[config.mk]
export PLATFORM = ihp-sg13g2
export DESIGN_NAME = fetch_queue
export DESIGN_NICKNAME = d
export VERILOG_FILES = /design/src/rtl/fetch_queue.sv
export SDC_FILE = /design/constraint.sdc
export NUM_CORES = 1
export LEC_CHECK = 0
export BUFFER_PORTS_ARGS = -buffer_cell sg13g2_buf_2
export CAP_MARGIN = 25
export CELL_PAD_IN_SITES_DETAIL_PLACEMENT = 1
export CELL_PAD_IN_SITES_GLOBAL_PLACEMENT = 2
export CORE_MARGIN = 25
export CORE_UTILIZATION = 45
export DETAILED_ROUTE_END_ITERATION = 8
export PLACE_DENSITY = 0.95
export SKIP_CTS_REPAIR_TIMING = 1
export SLEW_MARGIN = 20
export SYNTH_ARGS = -nofsm -noshare
export SYNTH_HDL_FRONTEND = slang
export SYNTH_SLANG_ARGS = --single-unit
[constraint.sdc]
create_clock -name clk -period 2.2 [get_ports clk]
set_clock_uncertainty 0.15 [all_clocks]
set_input_delay 0.44 -clock clk [delete_from_list [all_inputs] [get_ports clk]]
set_output_delay 0.44 -clock clk [all_outputs]
set_load 0.01 [all_outputs]
[src/rtl/fetch_queue.sv]
// -----------------------------------------------------------------------------
// fetch_queue
//   Instruction-byte prefetch queue. It issues one byte fetch per cycle to an
//   instruction memory with one cycle of read latency. Returned bytes are
//   buffered, together with the address they came from, in a small circular
//   FIFO. A new fetch is only issued when the queued entries plus the
//   outstanding fetch leave room for it, so the FIFO can never overflow.
//
// Parameters
//   DEPTH          number of buffered entries (power of two, 2..16)
//   RESET_PC       fetch address loaded while rst is high
//
// Ports
//   clk            clock, all state updates on the rising edge
//   rst            synchronous active-high reset, highest priority
//   addr_i         instruction memory address (the fetch_pc register)
//   din_i          instruction memory data, valid one cycle after addr_i
//   hold           suppresses new fetches while high
//   redirect       flush the queue and restart fetching at redirect_addr
//   redirect_addr  new fetch address, sampled when redirect is high
//   instr          head-entry byte
//   instr_pc       address the head byte was fetched from
//   instr_valid    head entry present (forced low during a redirect)
//   instr_ready    consumer accepts the head byte when instr_valid is high
//   level          number of queued entries
// -----------------------------------------------------------------------------
module fetch_queue #(
    parameter int          DEPTH    = 4,
    parameter logic [15:0] RESET_PC = 16'h0000
) (
    input  logic                     clk,
    input  logic                     rst,
    output logic [15:0]              addr_i,
    input  logic [7:0]               din_i,
    input  logic                     hold,
    input  logic                     redirect,
    input  logic [15:0]              redirect_addr,
    output logic [7:0]               instr,
    output logic [15:0]              instr_pc,
    output logic                     instr_valid,
    input  logic                     instr_ready,
    output logic [$clog2(DEPTH):0]   level
);

    localparam int PTR_W = $clog2(DEPTH);
    localparam int CNT_W = $clog2(DEPTH) + 1;

    localparam logic [PTR_W-1:0] PTR_ZERO = PTR_W'(0);
    localparam logic [PTR_W-1:0] PTR_ONE  = PTR_W'(1);
    localparam logic [CNT_W-1:0] CNT_ZERO = CNT_W'(0);
    localparam logic [CNT_W-1:0] CNT_ONE  = CNT_W'(1);
    localparam logic [CNT_W-1:0] DEPTH_C  = CNT_W'(DEPTH);

    // Architectural state
    logic [15:0]      fetch_pc_r;
    logic             inflight_r;
    logic [15:0]      inflight_pc_r;
    logic [PTR_W-1:0] head_r;
    logic [PTR_W-1:0] tail_r;
    logic [CNT_W-1:0] level_r;

    // Entry storage (data byte and its fetch address)
    logic [7:0]       data_mem_r [DEPTH];
    logic [15:0]      pc_mem_r   [DEPTH];

    // Control decisions for this cycle
    logic [CNT_W-1:0] occupancy_s;
    logic             issue_s;
    logic             push_s;
    logic             pop_s;
    logic             valid_s;

    // The outstanding fetch already owns a slot, so count it as occupied.
    // A pop in the same cycle deliberately gives no credit.
    assign occupancy_s = level_r + CNT_W'(inflight_r);
    assign issue_s     = (occupancy_s < DEPTH_C) & ~hold & ~redirect & ~rst;

    // A response landing in a redirect cycle belongs to the old stream.
    assign push_s      = inflight_r & ~redirect & ~rst;
    assign valid_s     = (level_r != CNT_ZERO) & ~redirect;
    assign pop_s       = valid_s & instr_ready & ~rst;

    assign addr_i      = fetch_pc_r;
    assign instr_valid = valid_s;
    assign instr       = data_mem_r[head_r];
    assign instr_pc    = pc_mem_r[head_r];
    assign level       = level_r;

    // Fetch address, outstanding-fetch tracking, pointers and level.
    always_ff @(posedge clk) begin
        if (rst) begin
            fetch_pc_r    <= RESET_PC;
            inflight_r    <= 1'b0;
            inflight_pc_r <= 16'h0000;
            head_r        <= PTR_ZERO;
            tail_r        <= PTR_ZERO;
            level_r       <= CNT_ZERO;
        end else if (redirect) begin
            // Flush: empty the FIFO by collapsing head onto tail.
            fetch_pc_r    <= redirect_addr;
            inflight_r    <= 1'b0;
            inflight_pc_r <= inflight_pc_r;
            head_r        <= tail_r;
            tail_r        <= tail_r;
            level_r       <= CNT_ZERO;
        end else begin
            inflight_r <= issue_s;
            if (issue_s) begin
                inflight_pc_r <= fetch_pc_r;
                fetch_pc_r    <= fetch_pc_r + 16'h0001;
            end else begin
                inflight_pc_r <= inflight_pc_r;
                fetch_pc_r    <= fetch_pc_r;
            end

            if (push_s) begin
                tail_r <= tail_r + PTR_ONE;
            end else begin
                tail_r <= tail_r;
            end

            if (pop_s) begin
                head_r <= head_r + PTR_ONE;
            end else begin
                head_r <= head_r;
            end

            case ({push_s, pop_s})
                2'b10:   level_r <= level_r + CNT_ONE;
                2'b01:   level_r <= level_r - CNT_ONE;
                default: level_r <= level_r;
            endcase
        end
    end

    // Entry storage write port; contents need no reset because level gates them.
    always_ff @(posedge clk) begin
        if (push_s) begin
            data_mem_r[tail_r] <= din_i;
            pc_mem_r[tail_r]   <= inflight_pc_r;
        end else begin
            data_mem_r[tail_r] <= data_mem_r[tail_r];
            pc_mem_r[tail_r]   <= pc_mem_r[tail_r];
        end
    end

    fetch_queue_chk #(
        .DEPTH (DEPTH)
    ) u_chk (
        .clk   (clk),
        .rst   (rst),
        .push  (push_s),
        .pop   (pop_s),
        .level (level_r)
    );

endmodule

// -----------------------------------------------------------------------------
// fetch_queue_chk
//   Property checker for fetch_queue: the issue rule must make a push into a
//   full FIFO (and a pop from an empty one) impossible.
//
// Ports
//   clk, rst       clock and synchronous reset of the checked block
//   push, pop      FIFO write / read strobes
//   level          FIFO occupancy
// -----------------------------------------------------------------------------
module fetch_queue_chk #(
    parameter int DEPTH = 4
) (
    input logic                     clk,
    input logic                     rst,
    input logic                     push,
    input logic                     pop,
    input logic [$clog2(DEPTH):0]   level
);

    localparam int CNT_W = $clog2(DEPTH) + 1;
    localparam logic [CNT_W-1:0] DEPTH_C  = CNT_W'(DEPTH);
    localparam logic [CNT_W-1:0] CNT_ZERO = CNT_W'(0);

    // No write may land on a full FIFO unless a read frees a slot the same cycle.
    a_no_overflow: assert property (@(posedge clk) disable iff (rst)
        !(push && !pop && (level == DEPTH_C)));

    // No read may happen on an empty FIFO.
    a_no_underflow: assert property (@(posedge clk) disable iff (rst)
        !(pop && (level == CNT_ZERO)));

    // Occupancy never exceeds the storage size.
    a_level_bound: assert property (@(posedge clk) disable iff (rst)
        (level <= DEPTH_C));

endmodule
== Word-level counts from Yosys, hierarchy flattened ==
Memory sizes are Yosys's and may differ from the RTL's. A register that Yosys moved wholly into a read port is not among the register bits.
Index checks and enable logic that the tools add are counted.

* Flip-flop bits (word level): 40
* Latch bits: 0
* Bits in writable memories: 96
* ROM bits: 0
* Input port bits: 29
* Logic and storage cells: 53
* Memories kept: 2

{| class="wikitable"
|+ Memories
! name !! words !! width !! read ports !! clocked after memory_dff !! wr ports !! line !! source
|-
| pc_mem_r || 4 || 16 || 1 || 1 || 1 || 64 || <nowiki>logic [15:0] pc_mem_r [DEPTH];</nowiki>
|-
| data_mem_r || 4 || 8 || 1 || 1 || 1 || 63 || <nowiki>logic [7:0] data_mem_r [DEPTH];</nowiki>
|}

* Add/sub/neg operators: 6
* Multiply operators: 0
* Divide/modulo/power cells: 0
* Magnitude comparators: 1
* Equality and inequality tests: 3
* Shift-type cells: 0
* Muxes and demuxes: 14
* Bitwise operators: 13
* Reductions and logical operators: 8

{| class="wikitable"
|+ Operators by type and width
! cell !! number
|-
| two-way mux 16 bit || 3
|-
| adder 16 x 1 -> 16 bit, second input constant || 1
|-
| two-way mux 2 bit || 6
|-
| bitwise AND 1 bit || 8
|-
| two-way mux 8 bit || 1
|-
| case mux 3 bit (2 select lines) || 1
|-
| AND reduction 2 bit || 3
|-
| nonzero test 2 bit || 3
|-
| adder 2 x 1 -> 2 bit, second input constant || 2
|-
| adder 3 x 1 -> 3 bit || 1
|-
| adder 3 x 1 -> 3 bit, second input constant || 1
|-
| less-than comparator 3 bit, second input constant || 1
|-
| two-way mux 1 bit || 3
|-
| inverter 1 bit || 3
|-
| nonzero test 3 bit || 1
|-
| subtractor 3 x 1 -> 3 bit, second input constant || 1
|-
| equality test 2 x 1 -> 1 bit, second input constant || 1
|-
| equality test 2 bit, second input constant || 1
|-
| OR 1 bit || 2
|-
| OR reduction 2 bit || 1
|-
| != test 0 bit || 1
|}

== Logic depth before layout (Yosys ltp) ==
Gate-level depths: netlist of the first run.

* Word-level depth: 8
* Mapped depth: 9
* Depth with buffers taken out: 6

== Least setup slack after synthesis of the first run ==
No wires, ideal clock.

* Path type: reg-to-output
* From: register (tool-made name)
* To: output instr[0]
* Arrival: 1,051 ps
* Path slack: 559 ps
* Stages on the path, launching flop included: 4
* Buffers on the path: 2
* Cell sequence: dfrbpq_1 > buf_1 > buf_1 > mux4_1

{| class="wikitable"
|+ RTL lines
! element !! line !! source
|-
| end: declaration || 38 || <nowiki>output logic [7:0] instr,</nowiki>
|}

==> summary.md, run 1 <==
| Metric | Value |
|---|---|
| Syn Inst Count | 503 |
| First-pass GRT wire length | 37.43 mm |
| WL per Instance | 30.99 µm |
| Syn Area/Cell | 23.42 µm² |
| Initial Util | 46.02% |
| Largest net degree at the start of global routing | 17 |
| Crit path DAT | 1410 ps |
| # DRC | 0 |
| Hold WC Path Type | in2reg |
| Via density | 5.899 |
| GRT Total Usage | 7.297% |
| CTS buffer count | 49 |
| Well-Tap Cells | 0 |
| Fin Hold WS | 112.8 ps |
| Final instance area | 0.01494 mm² |
| Xor and xnor area share after synthesis | 1.232% |
| Yosys warns | 1 |
| Initial antenna violation count | 0 |
| Final hold vios | 0 |
| Register area share after synthesis | 57.38% |
| Endpoints failing setup | 0 |
| Final WS setup | 198.2 ps |
| Post-Route WL | 24.02 mm |
| Compound-Gate Fraction of Synth Area | 4.771% |
| Layout cell share with drive strength beyond 1 | 17.03% |
| Total power | 6.943 mW |
| Die area | 0.04487 mm² |
| Final core occ | 58.35% |
| Status | finished with violations |
| Peak VDD IR | 8077 µV |
| Area of the core | 0.02560 mm² |
| FILL cells | 1554 |
| Leak pwr | 688.4 nW |
| Pins Over Slew Limit | 0 |
| Slew @ Worst Pin | 389.4 ps |
| 1st-pass router iterations | 4 |
| DR iter-0 viols | 181 |
| Dominant cell type by area after synthesis | dfrbpq_1 |
| Yosys reg bits | 138 |
| Clk buf depth | 3 |
| Die Width | 211.8 µm |
| Max Cap Violations | 0 |
| Vias in the first global route | 5220 |
| Final Critical Period | 2002 ps |
| Clock slew at reported path FFs | 30 ps |
| I/O pin cnt | 73 |
| CTS tree | built |
| Worst path required time | 1610 ps |
| Detailed placement HPWL | 17.45 mm |
| Crit. End Element | primary output |
| Routability Congestion | 0.5198 |
| CTS sink cnt | 138 |
| Diodes inserted | 0 |
| Vias | 4572 |
| Worst-path fanout max | 8 |
| Max-fanout violation count | 1 |
| Crit share post-route | 90.99% |
| Area grow syn2layout | 26.81% |
| CTS H-tree lvls | 5 |
| Setup CP Type | reg2out |
| Nets@finish | 796 |
| Area contributors post-synth | dfrbpq_1 57%, mux2_1 15%, mux4_1 7.8% |
| DRT antenna net count | 0 |
| Top-count cell post-synth | dfrbpq_1 |
| Main combinational cell family by area after synthesis | multiplexers |
| Mapped Area | 0.01178 mm² |
| Top_reg_cell synth | dfrbpq_1 |
| Setup TNS | 0 ps |
| # rows | 42 |
| Critical Path Start Type | register |
| Relative slew slack | 84.47% |
| Pre-CTS setup slack | 351.6 ps |
| Root buffer cell | buf_8 |
| Final std cells w/o fill | 775 |
| Die H | 211.8 µm |
| Number of buffers added on ports | 72 |
| Placed Area | 0.01338 mm² |
| Fmax | 499.5 MHz |
| Share of the synthesized area in the top cell type | 57.38% |
| Power density cells | 464.7 mW/mm² |
| RSZ-0062 raised after global routing | false |
| Total grt overflow | 0 |
| Yosys cell types | 35 |
| Most frequent cells after synthesis | 138 x dfrbpq_1, 100 x mux2_1, 44 x nand2_1 |
| Failing checks | fanout limit |
| Mux cell area share after synthesis | 23.16% |
| Placed insts | 716 |
| Area share of and/or/nand/nor cells after synthesis | 9.116% |
| Worst-Skew Late Latency | 370 ps |
## layout by cell type, fill, tap and decap left out, types with 12 or more instances in the layout
master    Yosys  layout
o21ai_1      12      12
dfrbpq_1    138     138
nor2_1       16      16
nand2_1      44      44
buf_16        1      16
buf_8         4      36
tiehi         1     138
mux4_1       24      24
mux2_1      100     100
buf_2        15      75
inv_1         8      18
a21oi_1      36      36
buf_1        21      39
## registers in the layout, indices dropped and copies added, names as in the netlist, named ones only
name	cells
inflight_r	1
level	3
addr_i	16
pc_mem_r	64
inflight_pc_r	16
head_r	2
data_mem_r	32
tail_r	2
## per-layer routing
metal   global-route usage, %  vias to the layer above  part of all wire, %  wire (µm)
Metal4                 0.2827                        0                  2.4        566
Metal2                  17.76                     2149                   52      12590
Metal1                      -                     2354                    -          -
Metal5                      0                        -                    0          0
Metal3                  11.80                       69                   45      10860
## worst max-delay path, cell delays in order, from the launching register on
cell and delay [ps]:
dfrbpq_1 420, buf_4 260, mux4_1 260, buf_2 100
## area by class of cell
class	count	area (µm²)	area share, %
clock inverters	10	54.43	0.3643
flip-flops and latches	138	6760	45.25
clock buffers	49	1504	10.07
tie cells	138	1002	6.703
multi-input cells	313	4511	30.19
inverters	9	61.69	0.4129
repair buffers	118	1049	7.019
## path summary, 6_finish.rpt
kind | start | end | slack [ps] | depth (start not counted)
min reg2reg | addr_i[7] | inflight_pc_r[7] | 150 | 2
min | redirect_addr[8] | addr_i[8] | 110 | 3
max reg2reg | inflight_r | pc_mem_r[2][9] | 550 | 5
max | register | instr_pc[1] | 200 | 3
## logic make-up after synthesis
| family | count (synthesis) |
|---|---|
| AO/OA/AOI/OAI | 59 |
| XOR/XNOR | 10 |
| buffers and inverters | 51 |
| flip-flops | 138 |
| multiplexers | 124 |
| other | 1 |
| AND/OR/NAND/NOR | 120 |
## power by group
group          internal (mW)  total [mW]  switching, mW
logic                  0.162       0.307          0.145
clock network           2.17        3.09          0.922
registers               3.50        3.55         0.0481
Power figures use the tool's default switching activity.
==> run 2: changes to the inputs <==
==> config.mk (replaced) <==
export PLATFORM = ihp-sg13g2
export DESIGN_NAME = fetch_queue
export DESIGN_NICKNAME = d
export VERILOG_FILES = /design/src/rtl/fetch_queue.sv
export SDC_FILE = /design/constraint.sdc
export NUM_CORES = 1
export LEC_CHECK = 0
export ABC_CLOCK_PERIOD_IN_PS = 2200
export CAP_MARGIN = 25
export CELL_PAD_IN_SITES_DETAIL_PLACEMENT = 1
export CELL_PAD_IN_SITES_GLOBAL_PLACEMENT = 2
export CORE_MARGIN = 25
export CORE_UTILIZATION = 45
export DETAILED_ROUTE_END_ITERATION = 8
export DONT_BUFFER_PORTS = 1
export PLACE_DENSITY = 0.91
export SKIP_CTS_REPAIR_TIMING = 1
export SLEW_MARGIN = 20
export SYNTH_ARGS = -nofsm -noshare
export SYNTH_HDL_FRONTEND = slang
export SYNTH_HIERARCHICAL = 1
export SYNTH_SLANG_ARGS = --single-unit
==> summary.md, run 2 <==
| Metric | Value |
|---|---|
| Status | finished with violations (unchanged) |
| Failing checks | fanout limit (unchanged) |
| Detailed placement HPWL | 15.96 mm (was 17.45 mm) |
| Worst-path fanout max | 7 (was 8) |
| Crit path DAT | 1370 ps (was 1410 ps) |
| Mapped Area | 0.01184 mm² (was 0.01178 mm²) |
| Power density cells | 482.6 mW/mm² (was 464.7 mW/mm²) |
| Hold_sp | redirect_addr[13] (was redirect_addr[8]) |
| CTS buffer count | 49 (unchanged) |
| Hold Crit Depth | 2 (was 3) |
| CP max stage delay | 370 ps (was 420 ps) |
| Vias | 4069 (was 4572) |
| CTS sink cnt | 138 (unchanged) |
| Top-count cell post-synth | dfrbpq_1 (unchanged) |
| Crit share post-route | 89.13% (was 90.99%) |
| Diodes inserted | 0 (unchanged) |
| Pre-CTS setup slack | 373.1 ps (was 351.6 ps) |
| Largest regs | pc_mem_r: 64 flops, data_mem_r: 32 flops (unchanged) |
| Routability Congestion | 0.5220 (was 0.5198) |
| Register area share after synthesis | 57.11% (was 57.38%) |
| Die H | 212.2 µm (was 211.8 µm) |
| I/O pin cnt | 73 (unchanged) |
| FILL cells | 1496 (was 1554) |
| Yosys warns | 3 (was 1) |
| Fin Hold WS | 47.15 ps (was 112.8 ps) |
| Setup TNS | 0 ps (unchanged) |
| Leak pwr | 747.0 nW (was 688.4 nW) |
| Max reg flops | 64 (unchanged) |
| CP delay by family, top | flip-flops (unchanged) |
| Share of the synthesized area in the top cell type | 57.11% (was 57.38%) |
| Hold Crit Endpoint | addr_i[13] (was addr_i[8]) |
| Max-fanout violation count | 2 (was 1) |
| Worst path required time | 1610 ps (about the same) |
| Critical Path Start Type | register (unchanged) |
| Largest net degree at the start of global routing | 32 (was 17) |
| Worst-Skew Late Latency | 370 ps (about the same) |
| Most frequent cells after synthesis | 138 x dfrbpq_1, 96 x mux2_1, 34 x nand2_1 (was 138 x dfrbpq_1, 100 x mux2_1, 44 x nand2_1) |
| Syn Area/Cell | 24.21 µm² (was 23.42 µm²) |
| Total grt overflow | 0 (unchanged) |
| Critical path's slowest cell | dfrbpq_1 (unchanged) |
| Reg2reg start | level[0] (was inflight_r) |
| Root buffer cell | buf_8 (unchanged) |
| Clk buf depth | 3 (unchanged) |
| Yosys reg bits | 138 (unchanged) |
| # rows | 42 (unchanged) |
| Peak VDD IR | 14420 µV (was 8077 µV) |
| Nets@finish | 704 (was 796) |
| CTS tree | built (unchanged) |
| FF-to-FF End | inflight_pc_r[14] (was pc_mem_r[2][9]) |
| Via density | 5.958 (was 5.899) |
| Hold WC Path Type | in2reg (unchanged) |
| Syn Inst Count | 489 (was 503) |
| Dominant cell type by area after synthesis | dfrbpq_1 (unchanged) |
| Die area | 0.04502 mm² (was 0.04487 mm²) |
| Slew @ Worst Pin | 531.0 ps (was 389.4 ps) |
| DR iter-0 viols | 192 (was 181) |
| Pins Over Slew Limit | 0 (unchanged) |
| Yosys cell types | 34 (was 35) |
| Setup CP Type | reg2out (unchanged) |
| Largest Register | pc_mem_r (unchanged) |
| Final hold vios | 0 (unchanged) |
| First-pass GRT wire length | 33.23 mm (was 37.43 mm) |
| CTS H-tree lvls | 5 (unchanged) |
| Well-Tap Cells | 0 (unchanged) |
| Final WS setup | 239.1 ps (was 198.2 ps) |
| Layout cell share with drive strength beyond 1 | 10.83% (was 17.03%) |
| Most used routing layer | Metal2 (unchanged) |
| # DRC | 0 (unchanged) |
| Flop-to-flop setup slack | 430 ps (was 550 ps) |
| Vias in the first global route | 4478 (was 5220) |
| Area grow syn2layout | 19.99% (was 26.81%) |
| Initial antenna violation count | 0 (unchanged) |
| Clock slew at reported path FFs | 30 ps (about the same) |
| WL per Instance | 31.81 µm (was 30.99 µm) |
| Reg2reg path depth | 7 (was 5) |
| Number of buffers added on ports | 0 (was 72) |
| Area contributors post-synth | dfrbpq_1 57%, mux2_1 15%, mux4_1 7.7% (was dfrbpq_1 57%, mux2_1 15%, mux4_1 7.8%) |
| Crit. End Element | primary output (unchanged) |
| Total power | 6.855 mW (was 6.943 mW) |
| Commonest cells after routing, fill and taps aside | 138 x dfrbpq_1, 138 x tiehi, 96 x mux2_1, 34 x nand2_1, 33 x buf_8 (was 138 x dfrbpq_1, 138 x tiehi, 100 x mux2_1, 75 x buf_2, 44 x nand2_1) |
| 1st-pass router iterations | 4 (unchanged) |
| Final instance area | 0.01420 mm² (was 0.01494 mm²) |
| DRT antenna net count | 0 (unchanged) |
| Worst path buffer plus inverter count | 1 (was 2) |
| Placed Area | 0.01258 mm² (was 0.01338 mm²) |
| Top_reg_cell synth | dfrbpq_1 (unchanged) |
| Cell chain of the critical path | buf_2, mux4_1 (was buf_4, mux4_1, buf_2) |
| Metal3 Track Usage GR | 10.62% (was 11.80%) |
| Final Critical Period | 1961 ps (was 2002 ps) |
| Endpoints failing setup | 0 (unchanged) |
| Max Cap Violations | 0 (unchanged) |
| Metal2 Usage GRT | 16.04% (was 17.76%) |
| Post-Route WL | 21.73 mm (was 24.02 mm) |
| Area of the core | 0.02560 mm² (unchanged) |
| Fmax | 510.0 MHz (was 499.5 MHz) |
| GRT Total Usage | 6.526% (was 7.297%) |
| Die Width | 212.2 µm (was 211.8 µm) |
| Grt Metal4 use | 0% (was 0.2827%) |
| Relative slew slack | 78.82% (was 84.47%) |
| Initial Util | 46.23% (was 46.02%) |
| RSZ-0062 raised after global routing | false (unchanged) |
## run 2: logic make-up after synthesis
kind of cell	after synthesis	synth area share (%)
AND/OR/NAND/NOR	117	9.381
multiplexers	120	22.44
AO/OA/AOI/OAI	49	4.153
other	1	0.06131
XOR/XNOR	17	2.085
buffers and inverters	47	4.767
flip-flops	138	57.11
## run 2: worst max path at each step
stage              from        endpoint  slack, ps  cells after the start
2_1_floorplan  redirect  pc_mem_r[1][0]        650                      7
3_3_place_gp   redirect  pc_mem_r[0][0]        380                      6
3_5_place_dp   redirect  pc_mem_r[0][0]        370                      6
4_1_cts        register     instr_pc[6]        210                      2
5_1_grt        register     instr_pc[6]        170                      2
6_report       register     instr_pc[6]        240                      2
## run 2: cell type report
cell class | instances | area (µm²) | area share (%)
Clock inverter | 10 | 54.43 | 0.3832
Multi-Input combinational cell | 303 | 4505 | 31.72
Inverter | 7 | 50.80 | 0.3577
Clock buffer | 49 | 1504 | 10.59
Timing Repair Buffer | 38 | 326.6 | 2.299
Sequential cell | 138 | 6760 | 47.60
Tie cell | 138 | 1002 | 7.052
## run 2: power by group
part | switching [mW] | internal (mW)
combinational | 0.107 | 0.107
sequential | 0.0599 | 3.51
clock | 0.907 | 2.17
## run 2: metal layers
metal	up-vias	wire, µm	part of all wire, %
Metal5	-	0	0
Metal3	32	9838	45
Metal2	1903	11730	54
Metal1	2134	-	-
Metal4	0	159	0.73
## run 2: per-stage QoR
step / std cells / utilization (%)
4_1_cts: 679 / 55.22
5_1_grt: 683 / 55.47
3_5_place_dp: 620 / 49.13
6_report: 683 / 55.47
3_3_place_gp: 620 / 49.13
2_1_floorplan: 626 / -
==> run 3: changes to the inputs <==
--- a/config.mk
+++ b/config.mk
@@ -10,10 +10,10 @@
 export CELL_PAD_IN_SITES_DETAIL_PLACEMENT = 1
 export CELL_PAD_IN_SITES_GLOBAL_PLACEMENT = 2
 export CORE_MARGIN = 25
-export CORE_UTILIZATION = 45
+export CORE_UTILIZATION = 40
 export DETAILED_ROUTE_END_ITERATION = 8
 export DONT_BUFFER_PORTS = 1
-export PLACE_DENSITY = 0.91
+export PLACE_DENSITY = 0.83
 export SKIP_CTS_REPAIR_TIMING = 1
 export SLEW_MARGIN = 20
 export SYNTH_ARGS = -nofsm -noshare
==> summary.md, run 3 (synthesis gave the netlist of run 2 again) <==
| Metric | Value |
|---|---|
| Max-fanout violation count | 3 (was 2) |
| FILL cells | 1797 (was 1496) |
| Largest regs | pc_mem_r: 64 flops, data_mem_r: 32 flops (unchanged) |
| Status | finished with violations (unchanged) |
| Hold WC Path Type | in2reg (unchanged) |
| # DRC | 0 (unchanged) |
| Worst-path fanout max | 7 (unchanged) |
| Peak VDD IR | 8997 µV (was 14420 µV) |
| Max Cap Violations | 0 (unchanged) |
| Slew @ Worst Pin | 361.3 ps (was 531.0 ps) |
| Multi-input gate area | 0.004505 mm² (unchanged) |
| Detailed placement HPWL | 15.92 mm (was 15.96 mm) |
| Post-Route WL | 22.08 mm (was 21.73 mm) |
| Fin Hold WS | 47.02 ps (was 47.15 ps) |
| Well-Tap Cells | 0 (unchanged) |
| Die area | 0.04930 mm² (was 0.04502 mm²) |
| Area grow syn2layout | 21.09% (was 19.99%) |
| Nets@finish | 712 (was 704) |
| Clk buf depth | 3 (unchanged) |
| Worst path required time | 1610 ps (about the same) |
| Critical Path Start Type | register (unchanged) |
| Endpoints failing setup | 0 (unchanged) |
| Die H | 222.0 µm (was 212.2 µm) |
| Reg area | 0.006760 mm² (unchanged) |
| Total grt overflow | 0 (unchanged) |
| Vias in the first global route | 4643 (was 4478) |
| Fmax | 504.2 MHz (was 510.0 MHz) |
| Max reg flops | 64 (unchanged) |
| Largest net degree at the start of global routing | 32 (unchanged) |
| Via density | 5.881 (was 5.958) |
| Crit. End Element | primary output (unchanged) |
| Number of buffers added on ports | 0 (unchanged) |
| 1st-pass router iterations | 4 (unchanged) |
| CP delay by family, top | flip-flops (unchanged) |
| Pre-CTS setup slack | 343.2 ps (was 373.1 ps) |
| Clock slew at reported path FFs | 20 ps (was 30 ps) |
| I/O pin cnt | 73 (unchanged) |
| Commonest cells after routing, fill and taps aside | 138 x dfrbpq_1, 138 x tiehi, 96 x mux2_1, 34 x nand2_1, 33 x buf_8 (unchanged) |
| Setup CP Type | reg2out (unchanged) |
| Final Critical Period | 1983 ps (was 1961 ps) |
| DRT antenna net count | 0 (unchanged) |
| CTS buffer count | 49 (unchanged) |
| Setup TNS | 0 ps (unchanged) |
| Leak pwr | 956.3 nW (was 747.0 nW) |
| GRT Total Usage | 6.052% (was 6.526%) |
| Placed insts | 620 (unchanged) |
| Layout cell share with drive strength beyond 1 | 10.71% (was 10.83%) |
| Placed Area | 0.01258 mm² (unchanged) |
| Final WS setup | 216.9 ps (was 239.1 ps) |
| First-pass GRT wire length | 33.39 mm (was 33.23 mm) |
| Diodes inserted | 0 (unchanged) |
| Critical path's slowest cell | dfrbpq_1 (unchanged) |
| Routability Congestion | 0.5205 (was 0.5220) |
| DR iter-0 viols | 169 (was 192) |
| Worst-Skew Late Latency | 370 ps (about the same) |
| CP max stage delay | 400 ps (was 370 ps) |
| Relative slew slack | 85.59% (was 78.82%) |
| Cell chain of the critical path | buf_2, mux4_1 (unchanged) |
| Largest Register | pc_mem_r (unchanged) |
| Crit share post-route | 90.14% (was 89.13%) |
| # rows | 45 (was 42) |
| CTS sink cnt | 138 (unchanged) |
| CTS H-tree lvls | 5 (unchanged) |
| Area of the core | 0.02915 mm² (was 0.02560 mm²) |
| Final instance area | 0.01433 mm² (was 0.01420 mm²) |
| WL per Instance | 31.95 µm (was 31.81 µm) |
| Root buffer cell | buf_8 (unchanged) |
| Initial antenna violation count | 0 (unchanged) |
| Final std cells w/o fill | 691 (was 683) |
| Final hold vios | 0 (unchanged) |
| RSZ-0062 raised after global routing | false (unchanged) |
| Power density cells | 479.7 mW/mm² (was 482.6 mW/mm²) |
| Final core occ | 49.18% (was 55.47%) |
| Worst path buffer plus inverter count | 1 (unchanged) |
| Total power | 6.877 mW (was 6.855 mW) |
| CTS tree | built (unchanged) |
| Pins Over Slew Limit | 0 (unchanged) |
| Failing checks | fanout limit (unchanged) |
| Crit path DAT | 1390 ps (was 1370 ps) |
| Vias | 4064 (was 4069) |
| Die Width | 222.0 µm (was 212.2 µm) |
| Initial Util | 40.61% (was 46.23%) |
==> run 3: power breakdown <==
part,switching [mW],internal (mW)
Combinational,0.111,0.115
Sequential,0.0591,3.51
Clock,0.917,2.17
==> run 3: final cells by class <==
type / instances / area share, %
flip-flops and latches: 138 / 47.16
multi-input cells: 303 / 31.43
clock buffers: 49 / 10.49
tie cells: 138 / 6.987
repair buffers: 46 / 3.190
clock inverters: 10 / 0.3797
inverters: 7 / 0.3544
==> run 3: routing by layer <==
| layer | routed length, µm | track usage [%] | vias to the layer above |
|---|---|---|---|
| Metal1 | - | - | 2146 |
| Metal2 | 11640 | 14.37 | 1902 |
| Metal3 | 10290 | 10.22 | 16 |
| Metal4 | 149 | 0.02709 | 0 |
| Metal5 | 0 | 0 | - |
==> run 3: final timing paths <==
path               startpoint                end  slack [ps]  cells past startpoint
max reg2reg          level[0]  inflight_pc_r[11]         370                      7
min reg2reg  data_mem_r[2][7]   data_mem_r[2][7]         170                      1
max                  register           instr[1]         220                      2
min                  din_i[4]   data_mem_r[3][4]          50                      1
